## src/rtl/hal_timer_regs.sv

```systemverilog
// Interval-timer register block: 3-bit/16-bit slave bus, prescaled 32-bit down counter,
// sticky timeout flag, level IRQ and one-cycle timeout pulse.
module hal_timer_regs #(
   parameter logic [31:0] RESET_PERIOD = 32'd49_999,
   parameter logic [15:0] RESET_PRESC  = 16'd0
) (
   input  logic        clk_clk,
   input  logic        reset_reset,
   input  logic [2:0]  hal_timer_address,
   input  logic [15:0] hal_timer_writedata,
   output logic [15:0] hal_timer_readdata,
   input  logic        hal_timer_chipselect,
   input  logic        hal_timer_write_n,
   output logic        timer_irq,
   output logic        timer_pulse
);

   typedef enum logic {IDLE = 1'b0, COUNT = 1'b1} state_t;

   state_t      state_r, state_s;
   logic [31:0] counter_r, counter_s;
   logic [15:0] presc_cnt_r, presc_cnt_s;
   logic [31:0] period_r, period_s;
   logic [15:0] presc_r, presc_s;
   logic [31:0] snap_r;
   logic        to_r, ito_r, cont_r, pulse_r;
   logic [15:0] readdata_r, rd_mux_s;
   logic        wr_s, rd_s, timeout_s;
   logic        wr_status_s, wr_ctrl_s, wr_reload_s, wr_snap_s;

   assign wr_s        = hal_timer_chipselect & ~hal_timer_write_n;
   assign rd_s        = hal_timer_chipselect & hal_timer_write_n;
   assign wr_status_s = wr_s && (hal_timer_address == 3'd0);
   assign wr_ctrl_s   = wr_s && (hal_timer_address == 3'd1);
   assign wr_reload_s = wr_s && ((hal_timer_address == 3'd2) || (hal_timer_address == 3'd3) ||
                                 (hal_timer_address == 3'd6));
   assign wr_snap_s   = wr_s && ((hal_timer_address == 3'd4) || (hal_timer_address == 3'd5));

   // Reload-value updates from PERIODL/H and PRESC writes
   always_comb begin
      period_s = period_r;
      presc_s  = presc_r;
      if (wr_s) begin
         case (hal_timer_address)
            3'd2:    period_s = {period_r[31:16], hal_timer_writedata};
            3'd3:    period_s = {hal_timer_writedata, period_r[15:0]};
            3'd6:    presc_s  = hal_timer_writedata;
            default: begin
               period_s = period_r;
               presc_s  = presc_r;
            end
         endcase
      end else begin
         period_s = period_r;
         presc_s  = presc_r;
      end
   end

   // Next-state: prescaler/counter tick first, then bus writes override state and counter
   always_comb begin
      state_s     = state_r;
      counter_s   = counter_r;
      presc_cnt_s = presc_cnt_r;
      timeout_s   = 1'b0;
      case (state_r)
         COUNT: begin
            if (presc_cnt_r == 16'd0) begin
               presc_cnt_s = presc_r;
               if (counter_r == 32'd0) begin
                  timeout_s = 1'b1;
                  counter_s = period_r;
                  if (cont_r) begin
                     state_s = COUNT;
                  end else begin
                     state_s = IDLE;
                  end
               end else begin
                  counter_s = counter_r - 32'd1;
               end
            end else begin
               presc_cnt_s = presc_cnt_r - 16'd1;
            end
         end
         IDLE:    state_s = IDLE;
         default: state_s = IDLE;
      endcase

      // STOP takes priority over START; a stop freezes the counter where it is
      if (wr_reload_s) begin
         state_s     = IDLE;
         counter_s   = period_s;
         presc_cnt_s = presc_s;
      end else if (wr_ctrl_s) begin
         if (hal_timer_writedata[3]) begin
            state_s     = IDLE;
            counter_s   = counter_r;
            presc_cnt_s = presc_cnt_r;
         end else if (hal_timer_writedata[2]) begin
            state_s     = COUNT;
            counter_s   = period_r;
            presc_cnt_s = presc_r;
         end else begin
            state_s = state_s;
         end
      end else begin
         state_s = state_s;
      end
   end

   // Read-data selection
   always_comb begin
      rd_mux_s = 16'd0;
      case (hal_timer_address)
         3'd0:    rd_mux_s = {14'd0, (state_r == COUNT), to_r};
         3'd1:    rd_mux_s = {14'd0, cont_r, ito_r};
         3'd2:    rd_mux_s = period_r[15:0];
         3'd3:    rd_mux_s = period_r[31:16];
         3'd4:    rd_mux_s = snap_r[15:0];
         3'd5:    rd_mux_s = snap_r[31:16];
         3'd6:    rd_mux_s = presc_r;
         default: rd_mux_s = 16'd0;
      endcase
   end

   // State, counter and register storage
   always_ff @(posedge clk_clk or posedge reset_reset) begin
      if (reset_reset) begin
         state_r     <= IDLE;
         counter_r   <= RESET_PERIOD;
         presc_cnt_r <= RESET_PRESC;
         period_r    <= RESET_PERIOD;
         presc_r     <= RESET_PRESC;
         snap_r      <= 32'd0;
         to_r        <= 1'b0;
         ito_r       <= 1'b0;
         cont_r      <= 1'b0;
         pulse_r     <= 1'b0;
         readdata_r  <= 16'd0;
      end else begin
         state_r     <= state_s;
         counter_r   <= counter_s;
         presc_cnt_r <= presc_cnt_s;
         period_r    <= period_s;
         presc_r     <= presc_s;
         pulse_r     <= timeout_s;
         // Timeout set beats a same-cycle STATUS clear
         if (timeout_s) begin
            to_r <= 1'b1;
         end else if (wr_status_s) begin
            to_r <= 1'b0;
         end
         if (wr_ctrl_s) begin
            ito_r  <= hal_timer_writedata[0];
            cont_r <= hal_timer_writedata[1];
         end
         if (wr_snap_s) begin
            snap_r <= counter_r;
         end
         if (rd_s) begin
            readdata_r <= rd_mux_s;
         end
      end
   end

   assign hal_timer_readdata = readdata_r;
   assign timer_pulse        = pulse_r;
   assign timer_irq          = to_r & ito_r;

endmodule

```

## config.mk

```make
export PLATFORM = asap7
export DESIGN_NAME = hal_timer_regs
export DESIGN_NICKNAME = d
export VERILOG_FILES = /design/src/rtl/hal_timer_regs.sv
export SDC_FILE = /design/constraint.sdc
export NUM_CORES = 1
export LEC_CHECK = 0
export BUFFER_PORTS_ARGS = -buffer_cell BUFx2_ASAP7_75t_R
export CORE_MARGIN = 3
export CORE_UTILIZATION = 57
export CORNER = TC
export CTS_BUF_LIST = BUFx8_ASAP7_75t_R
export DETAILED_ROUTE_END_ITERATION = 12
export GPL_ROUTABILITY_DRIVEN = 0
export PLACE_DENSITY = 0.87
export SLEW_MARGIN = 40
export SYNTH_ARGS = -nofsm -noshare
export SYNTH_HDL_FRONTEND = slang
export SYNTH_SLANG_ARGS = --single-unit
```

## constraint.sdc

```tcl
# times in ps, capacitances in fF
create_clock -name clk_clk -period 650 [get_ports clk_clk]
set_input_delay 130 -clock clk_clk [delete_from_list [all_inputs] [get_ports clk_clk]]
set_output_delay 130 -clock clk_clk [all_outputs]
set_load 2 [all_outputs]
```

==> results of run 1 <==
==> worst reg2reg max path, stage delays in order (launching register included) <==
cell and delay [ps]:
DFFASRHQNx1 90, AND4x1 43, AND4x1 66, AND5x2 66, NOR2x2 23, BUFx12f 24
BUFx12 47, OA21x2 35, AO21x1 23, OAI21x1 9
==> sequential cells by signal, indices dropped and copies added (netlist names) <==
signal,flops
presc_r,16
cont_r,1
ito_r,1
hal_timer_readdata,16
to_r,1
snap_r,32
state_r,1
period_r,32
presc_cnt_r,16
timer_pulse,1
counter_r,32
==> final cells by class <==
cell class / instances / area [um^2] / share of cell area (%)
Clock buffer: 18 / 3.149 / 2.156
Sequential cell: 149 / 56.48 / 38.67
Inverter: 44 / 1.983 / 1.358
Tie cell: 149 / 6.517 / 4.462
Tap cell: 110 / 3.208 / 2.196
Clock inverter: 12 / 0.8019 / 0.5491
Timing Repair Buffer: 67 / 6.853 / 4.692
Multi-Input combinational cell: 623 / 67.05 / 45.91
==> per-stage QoR <==
| stage | utilization (%) | instances |
|---|---|---|
| 2_1_floorplan | - | 1028 |
| 3_3_place_gp | 62.30 | 1127 |
| 3_5_place_dp | 63.17 | 1138 |
| 4_1_cts | 64.94 | 1168 |
| 5_1_grt | 65.28 | 1172 |
| 6_report | 65.28 | 1172 |
==> kinds of logic after synthesis <==
kind of cell | Yosys count | share of synthesized area [%]
AOI/OAI and AO/OA | 302 | 26.30
xor gates and xnor gates | 42 | 5.163
buffers and inverters | 107 | 5.275
DFF | 149 | 43.29
other | 1 | 0.03353
and+or+nand+nor | 279 | 19.94
==> metal layers <==
layer	up-vias	part of all wire [%]	wire length, um
M6	0	0	0
M2	5435	31	1025
M1	3355	-	-
M7	-	0	0
M3	993	50	1621
M4	101	16	516
M5	2	2.9	94
==> report_power, final <==
group	total, mW	internal, mW	switching, mW
Clock	0.203	0.0994	0.103
Sequential	0.442	0.347	0.0953
Combinational	0.264	0.150	0.114
==> cells in the final DEF, fill, tap and decap left out, types with 16 or more instances in the layout <==
| cell type | synthesis | final |
|---|---|---|
| AOI21x1 | 48 | 48 |
| BUFx8 | 0 | 18 |
| DFFASRHQNx1 | 149 | 149 |
| AND4x1 | 31 | 31 |
| TIEHIx1 | 1 | 149 |
| OR3x1 | 19 | 19 |
| AO21x1 | 88 | 88 |
| BUFx2 | 51 | 40 |
| OA21x2 | 30 | 30 |
| AND3x1 | 38 | 38 |
| OA22x2 | 16 | 16 |
| OAI21x1 | 41 | 41 |
| AND2x2 | 46 | 46 |
| INVx1 | 43 | 44 |
| NAND2x1 | 50 | 50 |
| XNOR2x2 | 39 | 39 |
| NOR2x1 | 62 | 62 |
| OA211x2 | 34 | 34 |
==> path summary, 6_finish.rpt <==
path                       slack, ps      endpoint  cells past startpoint
setup reg to reg                 203  counter_r[8]                      9
hold reg to reg                   57     snap_r[6]                      1
min in group asynchronous         90     snap_r[1]                      3
max in group asynchronous        455  counter_r[8]                      5
hold / removal                    57     snap_r[6]                      1
setup / recovery                 203  counter_r[8]                      9
==> impl_metrics.toml, run 1 <==
[outcome]
status = "completed"

[floorplanning]
io_pins = 41
die_y_um = 21.13
die_w_um = 21.13
core_area_um2 = 223.7
start_util_pct = 58.31
rows = 55
die_area_um2 = 446.4

[finish]
nets = 1074
final_area_um2 = 146.0
area_delta_synth_final_pct = 11.95
antenna_cells = 0
fillers = 1077
drive_gt1_share_pct = 27.87

[sta]
fin_crit_sh_pct = 68.78
setup_ws_ps = 202.9
skew_ps = 5.131
report.final.slew_viol_count = 0
tns_ps = 0
hold_ws_ps = 57.41
finalSetupViolCount = 0
hold_violations = 0
clock.fmax_mhz = 2237
slew-limit-headroom_pct = 46.51
tightest_slew_ps = 171.2
rsz0062_at_grt = "false"
finalCriticalPeriod_ps = 447.1

[logic_synthesis]
yosysWarnings = 1
yosysSeqAreaShare_pct = 43.29
syn_avg_cell_area_um2 = 0.1483
synth_top_area_share_pct = 43.29
ys_async_sr_fraction_pct = 100.0
synth.cell_area_um2 = 130.5
synth-main-ff-cell = "DFFASRHQNx1"
synthTopCellsByArea = "DFFASRHQNx1, AO21x1, XNOR2x2"
yosysUniqueCellTypes = 39
synthTopCellsByCount = "DFFASRHQNx1, AO21x1, NOR2x1"
syn_inst = 880
synth_seq_cells = 149
synth.most_common_cell = "DFFASRHQNx1"
synth_largest_area_cell = "DFFASRHQNx1"

[clock_network]
clk_latency_ps = 65
cts_buffer_depth = 2
cts_sinks = 149
cts_buffers = 17
postCtsSetupBuffers = 0
ctsHoldBuffers = 0
cts_resized = 0
tritoncts = "done"
cts_root_buffer = "BUFx8"
cts.clk_slew.worst_paths_ps = 18
h-tree-depth = 4

[worst_hold_path]
hp-start = "snap_r[6]"
hold_path_class = "reg -> reg"

[global_routing]
use_m3_pct = 17.01
gr-max-usage-layer = "M2"
grtUsagem4_pct = 3.007
overflow = 0
globalRoutem2Util_pct = 19.17
grt_max_degree = 44
grt_pass1_wl_um = 4910
track_usage_pct = 8.517
grt_pass1_vias = 8638

[critical_path]
required_ps = 692
rr_startpoint = "presc_cnt_r[0]"
worstSetupPathType = "reg -> reg"
cp-end-kind = "flop"
worstSetupStartpoint = "presc_cnt_r[0]"
start_kind = "flop"
worst_path_most_repeated_cell = "AND4x1"
cp_cell_sequence = "AND4x1 > AND4x1 > AND5x2 > NOR2x2 > BUFx12f > BUFx12 > OA21x2 > AO21x1 > OAI21x1"
cp_max_fo = 20
critPathTopFamily = "simple AND/OR/NAND/NOR gates"
crit_arrival_ps = 489
path_buf_inv = 2
crit_path_top_delay_cell = "DFFASRHQNx1"
max_stage_delay_ps = 90

[route]
via_per_inst = 8.435
drc = 0
drt_iter0_markers = 279
ant_nets = 0
dr.pass1.iters = 4
routed_wl_um = 3258
num_vias = 9886
wl_per_cell_um = 2.780

[pwr]
finalPower_mw = 0.9090
power.leakage_nw = 102.6
peakVddDrop_mv = 2.552
power_density_mw_per_mm2 = 6224

[placement]
preCtsSetupSlack_ps = 163.1
dpl_cell_area_um2 = 141.3
io_buffers = 40
hpwlAfterDp_um = 2327

[run]
max_cap_violations = 0
No activity file was read; power rests on OpenSTA's default activity.
==> inputs of run 2 (changes only) <==
--- a/config.mk
+++ b/config.mk
@@ -5,14 +5,15 @@
 export SDC_FILE = /design/constraint.sdc
 export NUM_CORES = 1
 export LEC_CHECK = 0
+export ABC_AREA = 1
 export BUFFER_PORTS_ARGS = -buffer_cell BUFx2_ASAP7_75t_R
 export CORE_MARGIN = 3
-export CORE_UTILIZATION = 57
+export CORE_UTILIZATION = 64
 export CORNER = TC
 export CTS_BUF_LIST = BUFx8_ASAP7_75t_R
 export DETAILED_ROUTE_END_ITERATION = 12
 export GPL_ROUTABILITY_DRIVEN = 0
-export PLACE_DENSITY = 0.87
+export PLACE_DENSITY = 0.91
 export SLEW_MARGIN = 40
 export SYNTH_ARGS = -nofsm -noshare
 export SYNTH_HDL_FRONTEND = slang
==> constraint.sdc (replaced) <==
# times in ps, capacitances in fF
create_clock -name clk_clk -period 454 [get_ports clk_clk]
set_input_delay 90.8 -clock clk_clk [delete_from_list [all_inputs] [get_ports clk_clk]]
set_output_delay 90.8 -clock clk_clk [all_outputs]
set_load 2 [all_outputs]
==> run 2 against run 1 <==
  * Register-to-register slack lost 130 ps
  * Synthesized area is 15% higher
  * Setup slack worse by 130 ps
  * Routed wire length up 8.7%
  * First-iteration DRC count rose by 17%
  * Critical path depth grew 2
  * Clock-buffer cell count down 1
  * Maximum frequency is 16% higher
  * Non-clock buffer count rose by 5
  * Hold slack lost 6.5 ps
  * Combinational power is 80% higher
  * Critical endpoint is now counter_r[19]
==> impl_metrics.toml, run 2 <==
[sta]
setup_ws_ps = 69.09
rsz0062_at_grt = "false"
slew-limit-headroom_pct = 47.33
finalCriticalPeriod_ps = 384.9
hold_violations = 0
clock.fmax_mhz = 2598
tightest_slew_ps = 168.5
report.final.slew_viol_count = 0
fin_crit_sh_pct = 84.78
finalSetupViolCount = 0
skew_ps = 6.049
tns_ps = 0

[critical_path]
cp_cell_sequence = "NAND2x2 > NOR2x2 > NAND2x2 > NOR2x2 > NAND2x2 > INVx4 > AOI21x1 > BUFx3 > OAI21x1 > NAND2x1 > AOI21x1"
max_stage_delay_ps = 83
crit_path_top_delay_cell = "DFFASRHQNx1"
cp-end-kind = "flop"
path_buf_inv = 2
start_kind = "flop"
crit_arrival_ps = 442
required_ps = 511
cp_max_fo = 7
critPathTopFamily = "simple AND/OR/NAND/NOR gates"
worstSetupPathType = "reg -> reg"
worst_path_most_repeated_cell = "NAND2x2"

[clock_network]
tritoncts = "done"
ctsHoldBuffers = 0
cts_buffers = 17
cts_resized = 0
cts.clk_slew.worst_paths_ps = 19
cts_root_buffer = "BUFx8"
h-tree-depth = 4
cts_buffer_depth = 2
clk_latency_ps = 67
cts_sinks = 149
postCtsSetupBuffers = 0

[finish]
antenna_cells = 0
finalCoreUtilization_pct = 72.14
final_cell_mix = "DFFASRHQNx1, TIEHIx1, AO21x1"
nets = 1304
fillers = 1097
drive_gt1_share_pct = 22.17
top_regs = "counter_r: 32 flops, period_r: 32 flops, snap_r: 32 flops"
area_delta_synth_final_pct = 8.861

[global_routing]
use_m3_pct = 18.86
grtUsagem4_pct = 3.462
gr-max-usage-layer = "M2"
globalRoutem2Util_pct = 21.22
grt_pass1_vias = 9682
grt_max_degree = 90
overflow = 0
grt_pass1_wl_um = 5395
track_usage_pct = 9.254

[logic_synthesis]
synth_top_area_share_pct = 37.56
yosysUniqueCellTypes = 43
syn_avg_cell_area_um2 = 0.1356
synth.most_common_cell = "DFFASRHQNx1"
synth_seq_cells = 149
synth.cell_area_um2 = 150.4
syn_inst = 1109
yosysSeqAreaShare_pct = 37.56
yosysWarnings = 1
synthTopCellsByCount = "DFFASRHQNx1, AO21x1, NOR2x1"
synth-main-ff-cell = "DFFASRHQNx1"
synth_largest_area_cell = "DFFASRHQNx1"
ys_async_sr_fraction_pct = 100.0
synthTopCellsByArea = "DFFASRHQNx1, AOI21x1, AO21x1"

[floorplanning]
io_pins = 41
die_w_um = 21.33
rows = 55
core_area_um2 = 226.9
start_util_pct = 66.27
die_area_um2 = 454.9
die_y_um = 21.33

[route]
via_per_inst = 7.707
ant_nets = 0
dr.pass1.iters = 5
wl_per_cell_um = 2.531
routed_wl_um = 3543
num_vias = 10790
drt_iter0_markers = 326
drc = 0

[worst_hold_path]
hold_path_class = "in -> reg"

[pwr]
power_density_mw_per_mm2 = 8356
peakVddDrop_mv = 3.532
power.leakage_nw = 114.3

[placement]
preCtsSetupSlack_ps = 62.52
hpwlAfterDp_um = 2597
io_buffers = 40

[outcome]
status = "completed"

[run]
max_cap_violations = 0
run 2: changes by cell type after synthesis, sizes merged, moves of 18 or more:
cell / delta
XNOR2: -37
XOR2: +18
AOI22: +19
AOI21: +49
NAND2: +58
AO21: +41
OA211: -19
INV: +87
NOR2: +70
AND4: -19
run 2: final cells by class:
| class | count | area (um^2) | area share (%) |
|---|---|---|---|
| inverters | 131 | 5.992 | 3.660 |
| well taps | 110 | 3.208 | 1.959 |
| repair buffers | 72 | 6.765 | 4.132 |
| clock inverters | 11 | 0.8019 | 0.4898 |
| tie cells | 149 | 6.517 | 3.981 |
| multi-input cells | 761 | 80.98 | 49.46 |
| clock buffers | 17 | 2.974 | 1.817 |
| flip-flops and latches | 149 | 56.48 | 34.50 |
run 2: path summary, 6_finish.rpt:
kind | from | to | slack (ps) | cells past startpoint
max | counter_r[0] | counter_r[19] | 69 | 11
min | hal_timer_writedata[5] | presc_r[5] | 51 | 2
max reg2reg | counter_r[0] | counter_r[19] | 69 | 11
min reg2reg | hal_timer_readdata[0] | hal_timer_readdata[0] | 57 | 1
max in group asynchronous | reset_reset | counter_r[9] | 289 | 5
min in group asynchronous | reset_reset | hal_timer_readdata[12] | 53 | 3
run 2: metal layers:
| metal | wire, um | vias to the layer above | share of wire [%] |
|---|---|---|---|
| M1 | - | 3858 | - |
| M2 | 1106 | 5853 | 31 |
| M3 | 1755 | 1011 | 50 |
| M4 | 621 | 68 | 18 |
| M5 | 59 | 0 | 1.7 |
| M6 | 0 | 0 | 0 |
| M7 | 0 | - | 0 |
run 2: kinds of logic after synthesis:
| family | Yosys count | synth area share, % |
|---|---|---|
| AOI/OAI and AO/OA | 379 | 27.33 |
| xor gates and xnor gates | 23 | 2.472 |
| buffers and inverters | 198 | 8.570 |
| DFF | 149 | 37.56 |
| other | 1 | 0.02908 |
| and+or+nand+nor | 359 | 24.04 |
run 2: stage by stage:
stage	hold WS (ps)	std cells	cell area, um^2	total power [mW]
after floorplan	54.77	1257	156.9	1.011
after global placement	56.44	1370	159.1	1.071
after detailed placement	57.75	1370	159.1	1.081
after CTS	52.12	1398	162.8	1.357
after global routing	50.61	1400	163.7	1.403
final	50.93	1400	163.7	1.368
run 2: power by group:
part / leakage [nW] / switching, mW / internal, mW
clock network: 4.90 / 0.148 / 0.135
logic: 82.9 / 0.253 / 0.221
registers: 26.4 / 0.128 / 0.482
total: 114 / 0.529 / 0.839
==> inputs of run 3 (changes only) <==
==> constraint.sdc (replaced) <==
# times in ps, capacitances in fF
create_clock -name clk_clk -period 360 [get_ports clk_clk]
set_input_delay 72 -clock clk_clk [delete_from_list [all_inputs] [get_ports clk_clk]]
set_output_delay 72 -clock clk_clk [all_outputs]
set_load 2 [all_outputs]
==> run 3 against run 2 <==
  * Global-route usage is 0.33 points higher
  * Largest cell class unchanged
  * Largest power group unchanged
  * Sequential share of layout area is 1.2 points lower
  * Total power is 33% higher
  * Cell count is 3.9% higher
  * Routed wire length is 4.9% higher
  * Sequential cell count stayed put
==> impl_metrics.toml, run 3 (synthesis results as in run 2) <==
[outcome]
status = "completed"

[clock_network]
cts_buffers = 17
cts.clk_slew.worst_paths_ps = 19
h-tree-depth = 4
clk_latency_ps = 67
tritoncts = "done"
cts_buffer_depth = 2
cts_root_buffer = "BUFx8"
cts_sinks = 149

[pwr]
switching_share_pct = 39.19
power_density_mw_per_mm2 = 10720
power.leakage_nw = 123.1
p_int_mw = 1.105
pwr-share-clk_pct = 22.2
pwr-share-seq_pct = 40.8
power_frac_comb_pct = 37.0
peakVddDrop_mv = 3.886
power_switching_mw = 0.7120

[critical_path]
crit_arrival_ps = 400
cp_cell_sequence = "BUFx3 > NAND2x2 > NOR2x2 > NAND2x2 > NOR3x2 > NAND3x2 > OAI21x1 > BUFx3 > AOI21x1 > OAI21x1 > AOI21x1"
cp-end-kind = "flop"
crit_path_top_delay_cell = "DFFASRHQNx1"
worst-path-stages = 11
path_buf_inv = 2
required_ps = 405
critPathTopFamily = "simple AND/OR/NAND/NOR gates"
rr_startpoint = "presc_cnt_r[1]"
start_kind = "flop"
worstSetupStartpoint = "presc_cnt_r[1]"
max_stage_delay_ps = 70
cp_max_fo = 11
worstSetupPathType = "reg -> reg"
ff2ff_path_depth = 11

[route]
via_per_inst = 7.853
drc = 0
dr.pass1.iters = 4
drt_iter0_markers = 334
ant_nets = 0
wl_per_cell_um = 2.556
num_vias = 11420
routed_wl_um = 3716

[sta]
rsz0062_at_grt = "false"
report.final.slew_viol_count = 0
skew_ps = 5.602
clock.fmax_mhz = 2821
hold_violations = 0
tns_ps = 0
finalSetupViolCount = 0
fin_crit_sh_pct = 98.46
tightest_slew_ps = 132.2
finalCriticalPeriod_ps = 354.5
slew-limit-headroom_pct = 58.70

[floorplanning]
die_y_um = 21.33
die_area_um2 = 454.9
rows = 55
die_w_um = 21.33
io_pins = 41
start_util_pct = 66.27
core_area_um2 = 226.9

[global_routing]
grt_pass1_vias = 9961
grt_max_degree = 49
track_usage_pct = 9.579
overflow = 0
grt_pass1_wl_um = 5572

[finish]
top_regs = "counter_r: 32 flops, period_r: 32 flops, snap_r: 32 flops"
nets = 1354
fin_cells = 1454
final_cell_mix = "DFFASRHQNx1, TIEHIx1, AO21x1"
area_delta_synth_final_pct = 12.72
drive_gt1_share_pct = 25.45
antenna_cells = 0

[placement]
hpwlAfterDp_um = 2757
dp_cells = 1413
io_buffers = 40

[run]
max_cap_violations = 0

[worst_hold_path]
hold_path_class = "in -> async"
-- run 3: cell count changes in the layout (fill, tap and decap cells not counted), sizes merged --
| cell | previous run | this run |
|---|---|---|
| BUF | 89 | 139 |
| CKINVDC | 0 | 3 |
| INV | 142 | 143 |
-- run 3: power groups by stage --
stage,clock (mW),combinational (mW),sequential [mW]
after detailed placement,0,0.648,0.749
after global placement,0,0.637,0.748
after CTS,0.402,0.652,0.740
final,0.404,0.671,0.742
after global routing,0.416,0.697,0.748
after floorplan,0,0.533,0.741
-- run 3: area by class of cell --
cell class              count  area (um^2)
multi-input cells         761        81.11
fillers                   996        57.42
flip-flops and latches    149        56.48
repair buffers            122        11.11
tie cells                 149        6.517
inverters                 131        5.992
well taps                 110        3.208
clock buffers              17        2.974
clock inverters            15        2.129
-- run 3: worst paths after layout --
kind	to	slack (ps)
min reg2reg	hal_timer_readdata[0]	57
max reg2reg	counter_r[17]	6
max	counter_r[17]	6
min	snap_r[29]	18
max in group asynchronous	presc_cnt_r[1]	209
min in group clk_clk	ito_r	33
-- run 3: repair_timing --
action	in CTS	in global routing
setup endpoints to repair	1	22
endpoints found under the hold margin	0	0
resized for setup	0	3
setup buffers	2	7
hold buffers	0	0
gates cloned	0	0
pin swaps	1	3
-- run 3: worst reg2reg max path, stage delays in order (launching register included) --
cell and delay [ps]:
DFFASRHQNx1 70, BUFx3 28, NAND2x2 17, NOR2x2 25, NAND2x2 23, NOR3x2 24
NAND3x2 29, OAI21x1 20, BUFx3 38, AOI21x1 31, OAI21x1 15, AOI21x1 16
-- run 3: layer usage --
layer | wire length (um) | global-route usage, %
M2 | 1103 | 22.05
M3 | 1877 | 19.43
M4 | 659 | 3.124
M5 | 75 | 1.947
M6 | 0 | 0
M7 | 0 | 0
-- run 3: metrics by stage --
stage	power (mW)	hold WS, ps	setup slack [ps]	util [%]	instance area (um^2)
3_5_place_dp	1.397	57.23	4.456	71.98	163.4
6_report	1.817	18.09	5.540	74.70	169.5
3_3_place_gp	1.385	56.48	12.00	71.98	163.4
5_1_grt	1.861	19.78	1.102	74.70	169.5
2_1_floorplan	1.274	54.77	30.08	-	156.9
4_1_cts	1.794	26.72	8.118	74.31	168.6
